$ cat config.mk
export PLATFORM = asap7
export DESIGN_NAME = emissor_mesi
export DESIGN_NICKNAME = d
export VERILOG_FILES = /design/src/rtl/mesi_pkg.sv /design/src/rtl/emissor_mesi.sv
export SDC_FILE = /design/constraint.sdc
export NUM_CORES = 1
export LEC_CHECK = 0
export CORE_MARGIN = 1
export CORE_UTILIZATION = 57
export CORNER = BC
export DETAILED_ROUTE_END_ITERATION = 8
export DONT_BUFFER_PORTS = 1
export PLACE_DENSITY = 0.78
export SLEW_MARGIN = 20
export SYNTH_ARGS = -nofsm -noshare
export SYNTH_HDL_FRONTEND = slang
export SYNTH_SLANG_ARGS = --single-unit
$ cat constraint.sdc
# times in ps, capacitances in fF
create_clock -name CLK -period 200 [get_ports CLK]
set_clock_uncertainty 5 [all_clocks]
set_input_delay 10 -clock CLK [delete_from_list [all_inputs] [get_ports CLK]]
set_output_delay 10 -clock CLK [all_outputs]
set_load 1 [all_outputs]
$ cat src/rtl/mesi_pkg.sv
// Shared MESI encodings: line states, bus commands, one-hot snoop events and
// the requester FSM state type.
package mesi_pkg;

  // Line state encodings (shared with the listener half)
  localparam logic [2:0] ST_I = 3'b001;
  localparam logic [2:0] ST_S = 3'b010;
  localparam logic [2:0] ST_E = 3'b011;
  localparam logic [2:0] ST_M = 3'b100;

  // Bus command encodings
  localparam logic [2:0] CMD_NONE    = 3'b000;
  localparam logic [2:0] CMD_BUSRD   = 3'b001;
  localparam logic [2:0] CMD_BUSRDX  = 3'b010;
  localparam logic [2:0] CMD_BUSUPGR = 3'b011;
  localparam logic [2:0] CMD_WB      = 3'b100;

  // One-hot events {inv,wh,wm,rh,rm} decoded by remote listeners
  localparam logic [4:0] EV_NONE = 5'b00000;
  localparam logic [4:0] EV_INV  = 5'b10000;
  localparam logic [4:0] EV_WH   = 5'b01000;
  localparam logic [4:0] EV_WM   = 5'b00100;
  localparam logic [4:0] EV_RH   = 5'b00010;
  localparam logic [4:0] EV_RM   = 5'b00001;

  typedef enum logic [2:0] {
    StIdle,
    StWbReq,
    StWbXfer,
    StReq,
    StXfer,
    StAck
  } fsm_e;

endpackage

$ cat src/rtl/emissor_mesi.sv
// Requester half of the per-line MESI controller: resolves CPU hits locally,
// arbitrates and issues bus commands on misses/upgrades, owns line state/tag.
module emissor_mesi import mesi_pkg::*; #(
  parameter int unsigned TAG_W     = 8,
  parameter int unsigned MAX_RETRY = 3
) (
  input  logic             CLK,
  input  logic             CLR,
  input  logic             cpu_req,
  input  logic             cpu_wr,
  input  logic [TAG_W-1:0] cpu_tag,
  output logic             cpu_ack,
  output logic             bus_req,
  input  logic             bus_gnt,
  output logic [2:0]       bus_cmd,
  output logic [TAG_W-1:0] bus_tag,
  output logic [4:0]       bus_event,
  input  logic             bus_done,
  input  logic             bus_shared,
  input  logic             bus_abort,
  input  logic             snoop_we,
  input  logic [2:0]       snoop_state,
  output logic             controle,
  output logic [2:0]       state,
  output logic             err
);

  localparam int unsigned RetryW = $clog2(MAX_RETRY + 2);

  fsm_e              r_fsm;
  logic [2:0]        r_state;
  logic [TAG_W-1:0]  r_tag;
  logic [RetryW-1:0] r_retry;
  logic [2:0]        r_pend_cmd;
  logic [4:0]        r_pend_ev;
  logic              r_cpu_ack;
  logic              r_bus_req;
  logic [2:0]        r_bus_cmd;
  logic [TAG_W-1:0]  r_bus_tag;
  logic [4:0]        r_bus_event;
  logic              r_controle;
  logic              r_err;

  logic              w_hit;
  logic              w_wb;
  logic [2:0]        w_miss_cmd;
  logic [4:0]        w_miss_ev;

  // Hit/miss decision and the command a miss would issue
  always_comb begin
    w_hit      = (r_state != ST_I) && (cpu_tag == r_tag);
    w_wb       = (r_state == ST_M) && (cpu_tag != r_tag);
    w_miss_cmd = cpu_wr ? CMD_BUSRDX : CMD_BUSRD;
    w_miss_ev  = cpu_wr ? EV_WM : EV_RM;
  end

  // Requester FSM with registered outputs
  always_ff @(posedge CLK) begin
    if (CLR) begin
      r_fsm       <= StIdle;
      r_state     <= ST_I;
      r_tag       <= '0;
      r_retry     <= '0;
      r_pend_cmd  <= CMD_NONE;
      r_pend_ev   <= EV_NONE;
      r_cpu_ack   <= 1'b0;
      r_bus_req   <= 1'b0;
      r_bus_cmd   <= CMD_NONE;
      r_bus_tag   <= '0;
      r_bus_event <= EV_NONE;
      r_controle  <= 1'b0;
      r_err       <= 1'b0;
    end else begin
      unique case (r_fsm)
        StIdle: begin
          // Snoop writes win; the CPU request is re-evaluated next cycle
          if (snoop_we) begin
            r_state <= snoop_state;
          end else if (cpu_req) begin
            r_controle <= 1'b1;
            if (w_hit && !cpu_wr) begin
              r_fsm     <= StAck;
              r_cpu_ack <= 1'b1;
            end else if (w_hit && (r_state == ST_E || r_state == ST_M)) begin
              r_state   <= ST_M;
              r_fsm     <= StAck;
              r_cpu_ack <= 1'b1;
            end else if (w_hit) begin
              r_pend_cmd <= CMD_BUSUPGR;
              r_pend_ev  <= EV_INV;
              r_bus_req  <= 1'b1;
              r_fsm      <= StReq;
            end else begin
              r_pend_cmd <= w_miss_cmd;
              r_pend_ev  <= w_miss_ev;
              r_bus_req  <= 1'b1;
              r_fsm      <= w_wb ? StWbReq : StReq;
            end
          end
        end
        StWbReq: begin
          if (bus_gnt) begin
            r_bus_req <= 1'b0;
            r_bus_cmd <= CMD_WB;
            r_bus_tag <= r_tag;
            r_fsm     <= StWbXfer;
          end
        end
        StWbXfer: begin
          if (bus_done) begin
            r_state   <= ST_I;
            r_bus_cmd <= CMD_NONE;
            r_bus_req <= 1'b1;
            r_fsm     <= StReq;
          end
        end
        StReq: begin
          // Only a grant to a request we are actually raising counts
          r_bus_req <= 1'b1;
          if (bus_gnt && r_bus_req) begin
            r_bus_cmd   <= r_pend_cmd;
            r_bus_tag   <= cpu_tag;
            r_bus_event <= r_pend_ev;
            r_fsm       <= StXfer;
          end
        end
        StXfer: begin
          r_bus_event <= EV_NONE;
          if (bus_abort) begin
            r_bus_req <= 1'b0;
            r_bus_cmd <= CMD_NONE;
            if (r_retry >= RetryW'(MAX_RETRY)) begin
              r_err     <= 1'b1;
              r_state   <= ST_I;
              r_cpu_ack <= 1'b1;
              r_fsm     <= StAck;
            end else begin
              r_retry <= r_retry + 1'b1;
              r_fsm   <= StReq;
            end
          end else if (bus_done) begin
            if (r_pend_cmd == CMD_BUSRD) begin
              r_state <= bus_shared ? ST_S : ST_E;
            end else begin
              r_state <= ST_M;
            end
            r_tag     <= cpu_tag;
            r_bus_req <= 1'b0;
            r_bus_cmd <= CMD_NONE;
            r_cpu_ack <= 1'b1;
            r_fsm     <= StAck;
          end
        end
        StAck: begin
          r_cpu_ack  <= 1'b0;
          r_retry    <= '0;
          r_controle <= 1'b0;
          r_fsm      <= StIdle;
        end
        default: r_fsm <= StIdle;
      endcase
    end
  end

  assign cpu_ack   = r_cpu_ack;
  assign bus_req   = r_bus_req;
  assign bus_cmd   = r_bus_cmd;
  assign bus_tag   = r_bus_tag;
  assign bus_event = r_bus_event;
  assign controle  = r_controle;
  assign state     = r_state;
  assign err       = r_err;

endmodule

======== Yosys cells after proc, flatten, opt, wreduce, memory -nomap -nowiden ========
Index checks and enable logic that the tools add are counted.
storage, ports and cells
  flip-flop bits (word level) ............. 45
  input port bits ......................... 20
cells by class
  add/sub/neg operators ................... 1
  magnitude comparators ................... 1
  eq/ne operators ......................... 26
  mux-type cells .......................... 60
  bitwise gates (word level) .............. 4
  reduce and logical (&&, ||, !) cells .... 28
operators by type and width
  kind                                                              count
  3-bit two-way mux                                                 26
  2-bit inequality test (second input constant)                     9
  3-bit inequality test (second input constant)                     6
  3-bit AND reduction                                               6
  1-bit two-way mux                                                 17
  8-bit two-way mux                                                 2
  8-bit one-hot mux with 2 select lines                             1
  3-bit one-hot mux with 5 select lines                             1
  3-bit one-hot mux with 4 select lines                             1
  6-bit AND reduction                                               2
  5-bit two-way mux                                                 2
  5-bit one-hot mux with 2 select lines                             1
  3-bit by 2-bit == test with 1-bit output (second input constant)  3
  3-bit == test (second input constant)                             3
  3-bit one-hot mux with 3 select lines                             1
  8-bit == test                                                     1
  2-bit two-way mux                                                 4
  8-bit inequality test                                             1
  8-bit AND reduction                                               1
  2-bit nonzero test                                                4
  7-bit AND reduction                                               1
  3-bit by 1-bit == test with 1-bit output (second input constant)  2
  3-bit one-hot mux with 2 select lines                             1
  3-bit nonzero test                                                2
  15 further kinds                                                  22

======== Depth between registers and ports, before layout ========
Gate-level depths: netlist (run 1).
  depth after elaboration ................. 9
  gate-level depth with buffers ........... 9

======== Worst setup path after synthesis (run 1) ========
No wires, ideal clock.
  path kind ............................... register -> register
  start ................................... reg r_tag[4]
  end ..................................... reg r_pend_cmd[1]
  arrival ................................. 178.0 ps
  data required time ...................... 180.0 ps
  path slack .............................. 2.0 ps
  stages on the path, launching flop included .. 7
  cell sequence ........................... DFFHQNx1 > XOR2x1 > AND4x1 > AND5x2 > OR2x2 > AO22x1 > AND2x2
on the way
  longest elaborated chain between the ends .. 5
RTL lines
  element                               RTL line                                source
  start: declaration                    emissor_mesi.sv:32                      logic [TAG_W-1:0] r_tag;
  start signal: assignment              emissor_mesi.sv:147                     r_tag <= cpu_tag;
  8-bit == test (*)                     emissor_mesi.sv:51                      w_hit = (r_state != ST_I) && (cpu_tag == r_tag);
  1-bit logical AND (*)                 emissor_mesi.sv:51
  1-bit logical AND (on tied branches)  emissor_mesi.sv:84, emissor_mesi.sv:81
  1-bit NOT (no line)                   -
  5-bit AND reduction (no line)         -
  end signal: assignment                emissor_mesi.sv:94                      r_pend_cmd <= w_miss_cmd;
  end: declaration                      emissor_mesi.sv:34                      logic [2:0] r_pend_cmd;
Mark *: on every way between the ends. The rest lies on a longest branch, timed or not.
A chain may end at the register's enable or synchronous reset.

======== Worst setup path after layout (run 1) ========
  start ................................... reg r_fsm[2]
  end ..................................... reg r_state[2], in the netlist state[2]
on the way
  longest elaborated chain between the ends .. 3
RTL lines
  element                                                  RTL line             source
  start: declaration                                       emissor_mesi.sv:30   fsm_e r_fsm;
  start signal: assignment                                 emissor_mesi.sv:60   r_fsm <= StIdle;
  start signal: assignment                                 emissor_mesi.sv:82   r_fsm <= StAck;
  start signal: assignment                                 emissor_mesi.sv:86   r_fsm <= StAck;
  3-bit == test (tied with other cells)                    emissor_mesi.sv:74   unique case (r_fsm)
  3-bit inequality test (no line) (tied with other cells)  -
  7-bit AND reduction (no line)                            -
  end signal: assignment                                   emissor_mesi.sv:78   r_state <= snoop_state;
  end signal: assignment                                   emissor_mesi.sv:143  r_state <= bus_shared ? ST_S : ST_E;
  end: declaration                                         emissor_mesi.sv:31   logic [2:0] r_state;
Parallel ways exist; a longest one is shown, timed or not.

==> impl_metrics.yaml, run 1 <==
outcome:
  status: "finished clean"
drt:
  wl_m3_um: 338
  top_layer_used: "M5"
  wl_per_cell_um: 1.759
  drt_iter0_drc: 42
  vias: 2684
  wl_m4_um: 80
  wirelength_um: 707
  wl_m2_um: 264
  ant_nets: 0
  drt-pass1-iter-count: 3
  vias_per_cell: 6.677
  remaining_drc_errors: 0
floorplan:
  ios: 43
  fp.coreArea_um2: 58.79
  die_area_um2: 96.08
  fp.dieW_um: 9.802
  row_count: 28
  initial_core_util_pct: 59.03
  die_h_um: 9.802
placed_design:
  gp_congestion: 0.5394
  dpl.hpwl_um: 492.1
  dpl_cell_area_um2: 37.21
  portBuffers: 0
synth:
  synth_top_area_cell: "DFFHQNx1"
  yosysWarnings: 1
  synthFlopType: "DFFHQNx1"
  synth_most_common_cell: "DFFHQNx1"
  synth_area_per_cell_um2: 0.1239
  ys_seq_area_share_pct: 33.61
  synth.area.top_cells: "DFFHQNx1, OA211x2, NAND2x1"
  ys_ff_latch: 40
  ys_types: 38
  synth_top_area_share_pct: 33.61
  netlist_instances: 280
  synthTopCellsByCount: "DFFHQNx1, INVx1, NAND2x1"
  async_flop_share_pct: 0
  syn-cell-area_um2: 34.70
worst_setup_path:
  startpoint_type: "flip-flop"
  crit_fanout: 16
  path_class: "reg -> reg"
  worst-endpoint-required_ps: 225
  cp-end-kind: "flip-flop"
  rrSetupSlack_ps: 6
  crit_arrival_ps: 219
clock_network:
  htreeDepth: 2
  cts_buffers: 5
  ctsLongestPathBuffers: 2
  clk_pin_slew_worst_paths_ps: 32
  clock_sinks: 40
  cts_tree: "done"
  clk_latency_ps: 42
  cts_root_buf: "BUFx2"
sta:
  rsz0062_at_grt: "no"
  slew_headroom_pct: 56.71
  finalSetupViolCount: 0
  tightestPinTransition_ps: 138.5
  hold_violations: 0
  fin_crit_ps: 193.9
  fin_crit_sh_pct: 96.97
  maxSlewViolCount: 0
  fin_setup_tns_ps: 0
  max_clock_freq_mhz: 5156
power_and_ir_drop:
  peakVddDrop_mv: 7.858
  power.density_mw_per_mm2: 36500
  power.leakage_nw: 28.43
layout:
  syn_to_final_growth_pct: 21.89
  multi_input_area_um2: 20.14
  drive_gt1_share_pct: 46.53
  fin_area_um2: 42.30
  seq_area_um2: 11.66
  num-fill-cells: 296
  fin_nets: 365
  diodes: 0
global_route:
  grt_pass1_wl_um: 1118
  overflow: 0
  grt_pass1_vias: 2438
  grt_usage_pct: 8.948
  grt_start_max_net_pins: 29
run:
  drv_cap: 0
worst_hold_path:
  hold_class: "in -> reg"
==> metrics by stage <==
step	worst slack [ps]	total power [mW]	instances	hold slack (ps)	util, %
6_report	6.056	1.544	402	2.082	71.95
5_1_grt	0.9999	1.585	402	1.812	71.95
4_1_cts	0.3185	1.534	397	0.4021	70.93
3_5_place_dp	0.5060	1.233	346	1.590	63.29
3_3_place_gp	3.194	1.228	346	0.8757	63.29
2_1_floorplan	1.964	1.148	281	11.94	-
==> timing repair <==
item	CTS	global route
setup endpoints to repair	1	6
hold buffers	42	4
setup buffers	1	0
endpoints found under the hold margin	35	2
cloned	0	1
resized for setup	0	2
==> flip-flops by register name (all words and copies together) (netlist names) <==
signal and cells:
bus_event 3, err 1, bus_cmd 3, bus_tag 8
state 3, cpu_ack 1, r_pend_ev 3, r_retry 3
r_tag 8, bus_req 1, controle 1, r_pend_cmd 2
r_fsm 3
==> power breakdown <==
part	internal [mW]	switching [mW]	total, mW
logic	0.398	0.378	0.776
clock network	0.172	0.117	0.289
registers	0.426	0.0526	0.479
total	0.996	0.548	1.54
==> placed cells by master, fill, tap and decap left out, drive strengths merged, types with 2 or more instances in the layout <==
cell type / n
AOI211: 3
NAND3: 2
AND5: 2
OR2: 7
OA21: 12
AND3: 12
TIELO: 2
AND4: 4
AND2: 17
AO32: 2
NOR2: 13
AO21: 22
OA211: 24
AOI21: 8
OAI22: 2
DFFHQN: 40
OR3: 13
XOR2: 9
XNOR2: 2
NAND2: 28
OAI21: 3
BUF: 78
INV: 38
==> worst max-delay path, cell delays in order, from the launching register on <==
cell,delay (ps)
DFFHQNx1,44
BUFx6f,20
INVx3,6
BUFx3,16
AND2x2,17
OA21x2,20
AO21x1,16
OA211x2,25
AOI211x1,11
==> area by class of cell <==
cell class              instances  area share (%)
clock buffers                   7           2.930
clock inverters                 1          0.2413
inverters                      37           4.068
multi-input cells             188           47.60
flip-flops and latches         40           27.58
well taps                      56           3.861
tie cells                       2          0.2068
repair buffers                 71           13.51
==> logic make-up after synthesis <==
| logic type | synth area share [%] |
|---|---|
| buffers and inverters | 9.118 |
| DFF | 33.61 |
| AOI/OAI and AO/OA | 25.29 |
| and+or+nand+nor | 26.60 |
| xor gates and xnor gates | 5.252 |
| other | 0.1261 |
==> metal layers <==
metal / global-route usage [%] / vias to the layer above
M3: 16.97 / 172
M4: 3.058 / 28
M5: 2.620 / 0
M7: 0 / -
M6: 0 / 0
M2: 20.96 / 1416
M1: - / 1068
==> path summary, 6_finish.rpt <==
kind	from	end	cells after the start
setup / recovery	r_fsm[2]$_SDFFE_PP0P_	state[2]$_SDFFE_PP0P_	8
hold / removal	CLR	r_fsm[2]$_SDFFE_PP0P_	4
setup reg to reg	r_fsm[2]$_SDFFE_PP0P_	state[2]$_SDFFE_PP0P_	8
hold reg to reg	r_retry[2]$_SDFFE_PP0P_	r_retry[2]$_SDFFE_PP0P_	1
Power figures use the tool's default switching activity.
==> run 2, diff against run 1 <==
--- a/config.mk
+++ b/config.mk
@@ -10,7 +10,7 @@
 export CORNER = BC
 export DETAILED_ROUTE_END_ITERATION = 8
 export DONT_BUFFER_PORTS = 1
-export PLACE_DENSITY = 0.78
+export PLACE_DENSITY = 0.86
 export SLEW_MARGIN = 20
 export SYNTH_ARGS = -nofsm -noshare
 export SYNTH_HDL_FRONTEND = slang
==> impl_metrics.yaml, run 2 (same netlist as run 1, synthesis figures left out) <==
outcome:
  status: "finished clean"
placed_design:
  dpl.hpwl_um: 496.1
  gp_congestion: 0.5280
  dp.cells: 342
  dpl_cell_area_um2: 36.86
  portBuffers: 0
  detailedPlace.worstSlack_ps: -0.5527
power_and_ir_drop:
  p_int_uw: 961.4
  power.density_mw_per_mm2: 36280
  power_frac_comb_pct: 51.3
  clkPwrFrac_pct: 16.4
  power.leakage_nw: 27.69
  switching_share_pct: 35.98
  peakVddDrop_mv: 7.841
  power_mw: 1.502
  switchingPower_uw: 540.3
  p_seq_share_pct: 32.3
clock_network:
  cts_setup_buffers: 0
  cts_tree: "done"
  clk_pin_slew_worst_paths_ps: 31
  clock_sinks: 40
  cts_root_buf: "BUFx2"
  htreeDepth: 2
  ctsLongestPathBuffers: 2
  clk_latency_ps: 42
  cts_buffers: 5
floorplan:
  fp.coreArea_um2: 58.79
  die_h_um: 9.802
  ios: 43
  row_count: 28
  die_area_um2: 96.08
  fp.dieW_um: 9.802
  initial_core_util_pct: 59.03
sta:
  rsz0062_at_grt: "no"
  max_clock_freq_mhz: 5107
  fin_crit_ps: 195.8
  layout_setup_ws_ps: 4.184
  finalSetupViolCount: 0
  maxSlewViolCount: 0
  hold-worst-slack_ps: 2.106
  fin_crit_sh_pct: 97.91
  tightestPinTransition_ps: 128.1
  slew_headroom_pct: 59.97
  hold_violations: 0
layout:
  final_common_cell: "BUFx2"
  syn_to_final_growth_pct: 19.29
  drive_gt1_share_pct: 45.59
  multi_input_area_um2: 19.96
  seq_area_um2: 11.68
  fin_area_um2: 41.39
  fin_nets: 359
  diodes: 0
  num-fill-cells: 256
  final_cells: 396
  final_cell_mix: "BUFx2, DFFHQNx1, INVx1"
worst_setup_path:
  cp-end-kind: "flip-flop"
  crit_arrival_ps: 224
  startpoint_type: "flip-flop"
  crit_fanout: 5
  worst-endpoint-required_ps: 229
  path_class: "reg -> reg"
global_route:
  grt_util_m2_pct: 20.77
  overflow: 0
  grt_start_max_net_pins: 29
  grt_pass1_wl_um: 1200
  grt_usage_pct: 9.575
  grt_util_m3_pct: 18.83
  grt_use_m4_pct: 4.064
  top_usage_layer: "M2"
  grt_pass1_vias: 2511
worst_hold_path:
  hold_class: "in -> reg"
drt:
  remaining_drc_errors: 0
  vias: 2660
  wirelength_um: 730
  wl_per_cell_um: 1.843
  drt_iter0_drc: 35
  ant_nets: 0
  vias_per_cell: 6.717
  drt-pass1-iter-count: 4
run:
  drv_cap: 0
## run 2: power groups by stage
stage                     clock network [mW]  logic (mW)  registers (mW)
after floorplan                            0       0.659           0.489
after global placement                     0       0.728           0.496
after detailed placement                   0       0.733           0.497
after CTS                              0.247       0.764           0.484
after global routing                   0.256       0.800           0.489
final                                  0.246       0.770           0.485
## run 2: worst paths after layout
path                                               from                          to  slack (ps)  depth (start not counted)
worst max-delay path              r_tag[5]$_SDFFE_PP0P_  r_pend_cmd[1]$_SDFFE_PP0P_           4                          6
worst max register to register    r_tag[5]$_SDFFE_PP0P_  r_pend_cmd[1]$_SDFFE_PP0P_           4                          6
worst min register to register  r_retry[2]$_SDFFE_PP0P_     r_retry[2]$_SDFFE_PP0P_          34                          1
worst min-delay path                     snoop_state[2]       state[2]$_SDFFE_PP0P_           2                          5
## run 2: what timing repair did
item | in CTS | in global routing
hold buffers | 43 | 2
gates resized for setup | 0 | 2
cloned | 1 | 0
endpoints found under the setup margin | 1 | 2
hold endpoints to repair | 35 | 1
## run 2: worst max-delay path, stage by stage, from the launching register on
cell and delay, ps:
DFFHQNx1 48, XOR2x1 18, AND4x2 30, AND5x2 32
OR2x2 22, AO22x1 16, AND2x2 14
## run 2: layer usage
| layer | wire, um | vias up | part of all wire, % |
|---|---|---|---|
| M5 | 28 | 0 | 3.8 |
| M3 | 351 | 173 | 48 |
| M2 | 256 | 1395 | 35 |
| M1 | - | 1056 | - |
| M4 | 94 | 36 | 13 |
| M6 | 0 | 0 | 0 |
| M7 | 0 | - | 0 |
## run 2: final cells by class
cell class                      instances  area share, %
Clock buffer                            7          2.501
Clock inverter                          1         0.1761
Inverter                               37          4.156
Multi-Input combinational cell        188          48.22
Sequential cell                        40          28.21
Tap cell                               56          3.945
Tie cell                                2         0.2113
Timing Repair Buffer                   65          12.57
## run 2: through the flow
stage / utilization (%) / TNS, ps
after floorplan: - / 0
after detailed placement: 62.70 / -1.019
after CTS: 70.11 / 0
after global routing: 70.41 / 0
after global placement: 62.70 / 0
final: 70.41 / 0
==> run 3, diff against run 2 <==
--- a/config.mk
+++ b/config.mk
@@ -5,6 +5,7 @@
 export SDC_FILE = /design/constraint.sdc
 export NUM_CORES = 1
 export LEC_CHECK = 0
+export CORE_ASPECT_RATIO = 1.25
 export CORE_MARGIN = 1
 export CORE_UTILIZATION = 57
 export CORNER = BC
==> impl_metrics.yaml, run 3 (same netlist as run 1, synthesis figures left out) <==
drt:
  wl_m4_um: 74
  wirelength_um: 732
  wl_m2_um: 233
  wl_m3_um: 394
  ant_nets: 0
  vias_per_cell: 6.593
  drt_iter0_drc: 76
  vias: 2690
  wl_per_cell_um: 1.794
  drt-pass1-iter-count: 4
  remaining_drc_errors: 0
worst_setup_path:
  timing.rr.end: "state[2]$_SDFFE_PP0P_"
  cp-end-kind: "flip-flop"
  r2r_cells: 8
  crit_arrival_ps: 219
  crit_fanout: 16
  rrSetupSlack_ps: 4
  reg2reg_from: "r_fsm[2]$_SDFFE_PP0P_"
  startpoint_type: "flip-flop"
  worst-endpoint-required_ps: 223
  path_class: "reg -> reg"
sta:
  fin_crit_ps: 196.3
  slew_headroom_pct: 57.16
  fin_setup_tns_ps: 0
  fin_crit_sh_pct: 98.15
  hold_violations: 0
  finalSetupViolCount: 0
  maxSlewViolCount: 0
  max_clock_freq_mhz: 5094
  rsz0062_at_grt: "yes"
  tightestPinTransition_ps: 137.1
power_and_ir_drop:
  power_mw: 1.500
  power_frac_comb_pct: 50.8
  switching_share_pct: 36.08
  peakVddDrop_mv: 7.575
  p_seq_share_pct: 32.9
  switchingPower_uw: 541.2
  power.density_mw_per_mm2: 35790
  p_int_uw: 958.8
  power.leakage_nw: 28.04
  clkPwrFrac_pct: 16.3
layout:
  fin_nets: 363
  syn_to_final_growth_pct: 20.80
  fin_area_um2: 41.92
  final_common_cell: "BUFx2"
  final_cells: 408
  multi_input_area_um2: 19.95
  drive_gt1_share_pct: 46.22
  num-fill-cells: 274
  seq_area_um2: 11.69
  final_cell_mix: "BUFx2, DFFHQNx1, INVx1"
  diodes: 0
  final_util_pct: 70.19
floorplan:
  fp.dieW_um: 8.978
  initial_core_util_pct: 58.10
  fp.coreArea_um2: 59.72
  die_area_um2: 96.27
  row_count: 32
  ios: 43
  die_h_um: 10.72
global_route:
  overflow: 0
  grt_pass1_wl_um: 1173
  grt_start_max_net_pins: 29
  grt_usage_pct: 9.674
  grt_pass1_vias: 2539
clock_network:
  clk_latency_ps: 41
  cts_root_buf: "BUFx2"
  cts_tree: "done"
  ctsLongestPathBuffers: 2
  clk_pin_slew_worst_paths_ps: 29
  htreeDepth: 2
  cts_buffers: 5
  clock_sinks: 40
placed_design:
  gp_congestion: 0.5401
  dp.cells: 354
  dpl.hpwl_um: 502.4
  dpl_cell_area_um2: 37.32
  portBuffers: 0
worst_hold_path:
  hold_end: "cpu_ack$_SDFFE_PP0P_"
  hold_depth: 3
  hold_path.startpoint: "bus_done"
  hold_class: "in -> reg"
outcome:
  status: "finished clean"
run:
  drv_cap: 0
-- run 3: critical path, cell delays in order, from the launching register on --
cell and delay (ps):
DFFHQNx1 43, BUFx6f 19, INVx3 7, BUFx4f 15, AND2x2 16, OA21x2 20, AO21x1 17, OA211x2 26
AOI211x1 11
-- run 3: layout make-up --
cell class	count	area share, %
flip-flops and latches	40	27.90
multi-input cells	188	47.58
inverters	37	4.104
tie cells	2	0.2087
well taps	64	4.452
clock buffers	7	2.470
repair buffers	69	13.11
clock inverters	1	0.1739
-- run 3: power groups by stage --
stage	Sequential [mW]	Clock, mW	Combinational [mW]
2_1_floorplan	0.489	0	0.659
3_3_place_gp	0.502	0	0.721
3_5_place_dp	0.503	0	0.725
4_1_cts	0.490	0.247	0.752
5_1_grt	0.497	0.255	0.792
6_report	0.493	0.245	0.762
-- run 3: worst max-delay path by stage --
stage	depth (start not counted)	slack [ps]	from	endpoint
3_5_place_dp	6	1	r_tag[1]$_SDFFE_PP0P_	r_pend_cmd[1]$_SDFFE_PP0P_
6_report	8	4	r_fsm[2]$_SDFFE_PP0P_	state[2]$_SDFFE_PP0P_
4_1_cts	6	0.8	r_tag[4]$_SDFFE_PP0P_	r_pend_cmd[1]$_SDFFE_PP0P_
2_1_floorplan	6	2	r_tag[4]$_SDFFE_PP0P_	r_pend_cmd[1]$_SDFFE_PP0P_
5_1_grt	8	-1	r_fsm[2]$_SDFFE_PP0P_	state[2]$_SDFFE_PP0P_
3_3_place_gp	6	3	r_tag[5]$_SDFFE_PP0P_	r_pend_cmd[1]$_SDFFE_PP0P_
-- run 3: what timing repair did --
item / in CTS / in global routing
endpoints found under the setup margin: 0 / 10
hold endpoints to repair: 35 / 0
setup buffers: 0 / 2
resized for setup: 0 / 3
hold buffers: 43 / 0
-- run 3: per-stage QoR --
stage,worst slack [ps],hold slack (ps)
floorplan,1.964,11.94
global placement,2.788,0.7398
detailed placement,1.361,0.7853
CTS,0.7974,0.2528
global route,-1.000,1.329
finish,3.700,1.670
-- run 3: metal layers --
| metal | up-vias | share of wire [%] | GRT usage (%) |
|---|---|---|---|
| M7 | - | 0 | 0 |
| M6 | 0 | 0 | 0 |
| M5 | 0 | 4.0 | 3.126 |
| M4 | 32 | 10 | 2.418 |
| M3 | 190 | 54 | 22.09 |
| M2 | 1407 | 32 | 18.96 |
| M1 | 1061 | - | - |
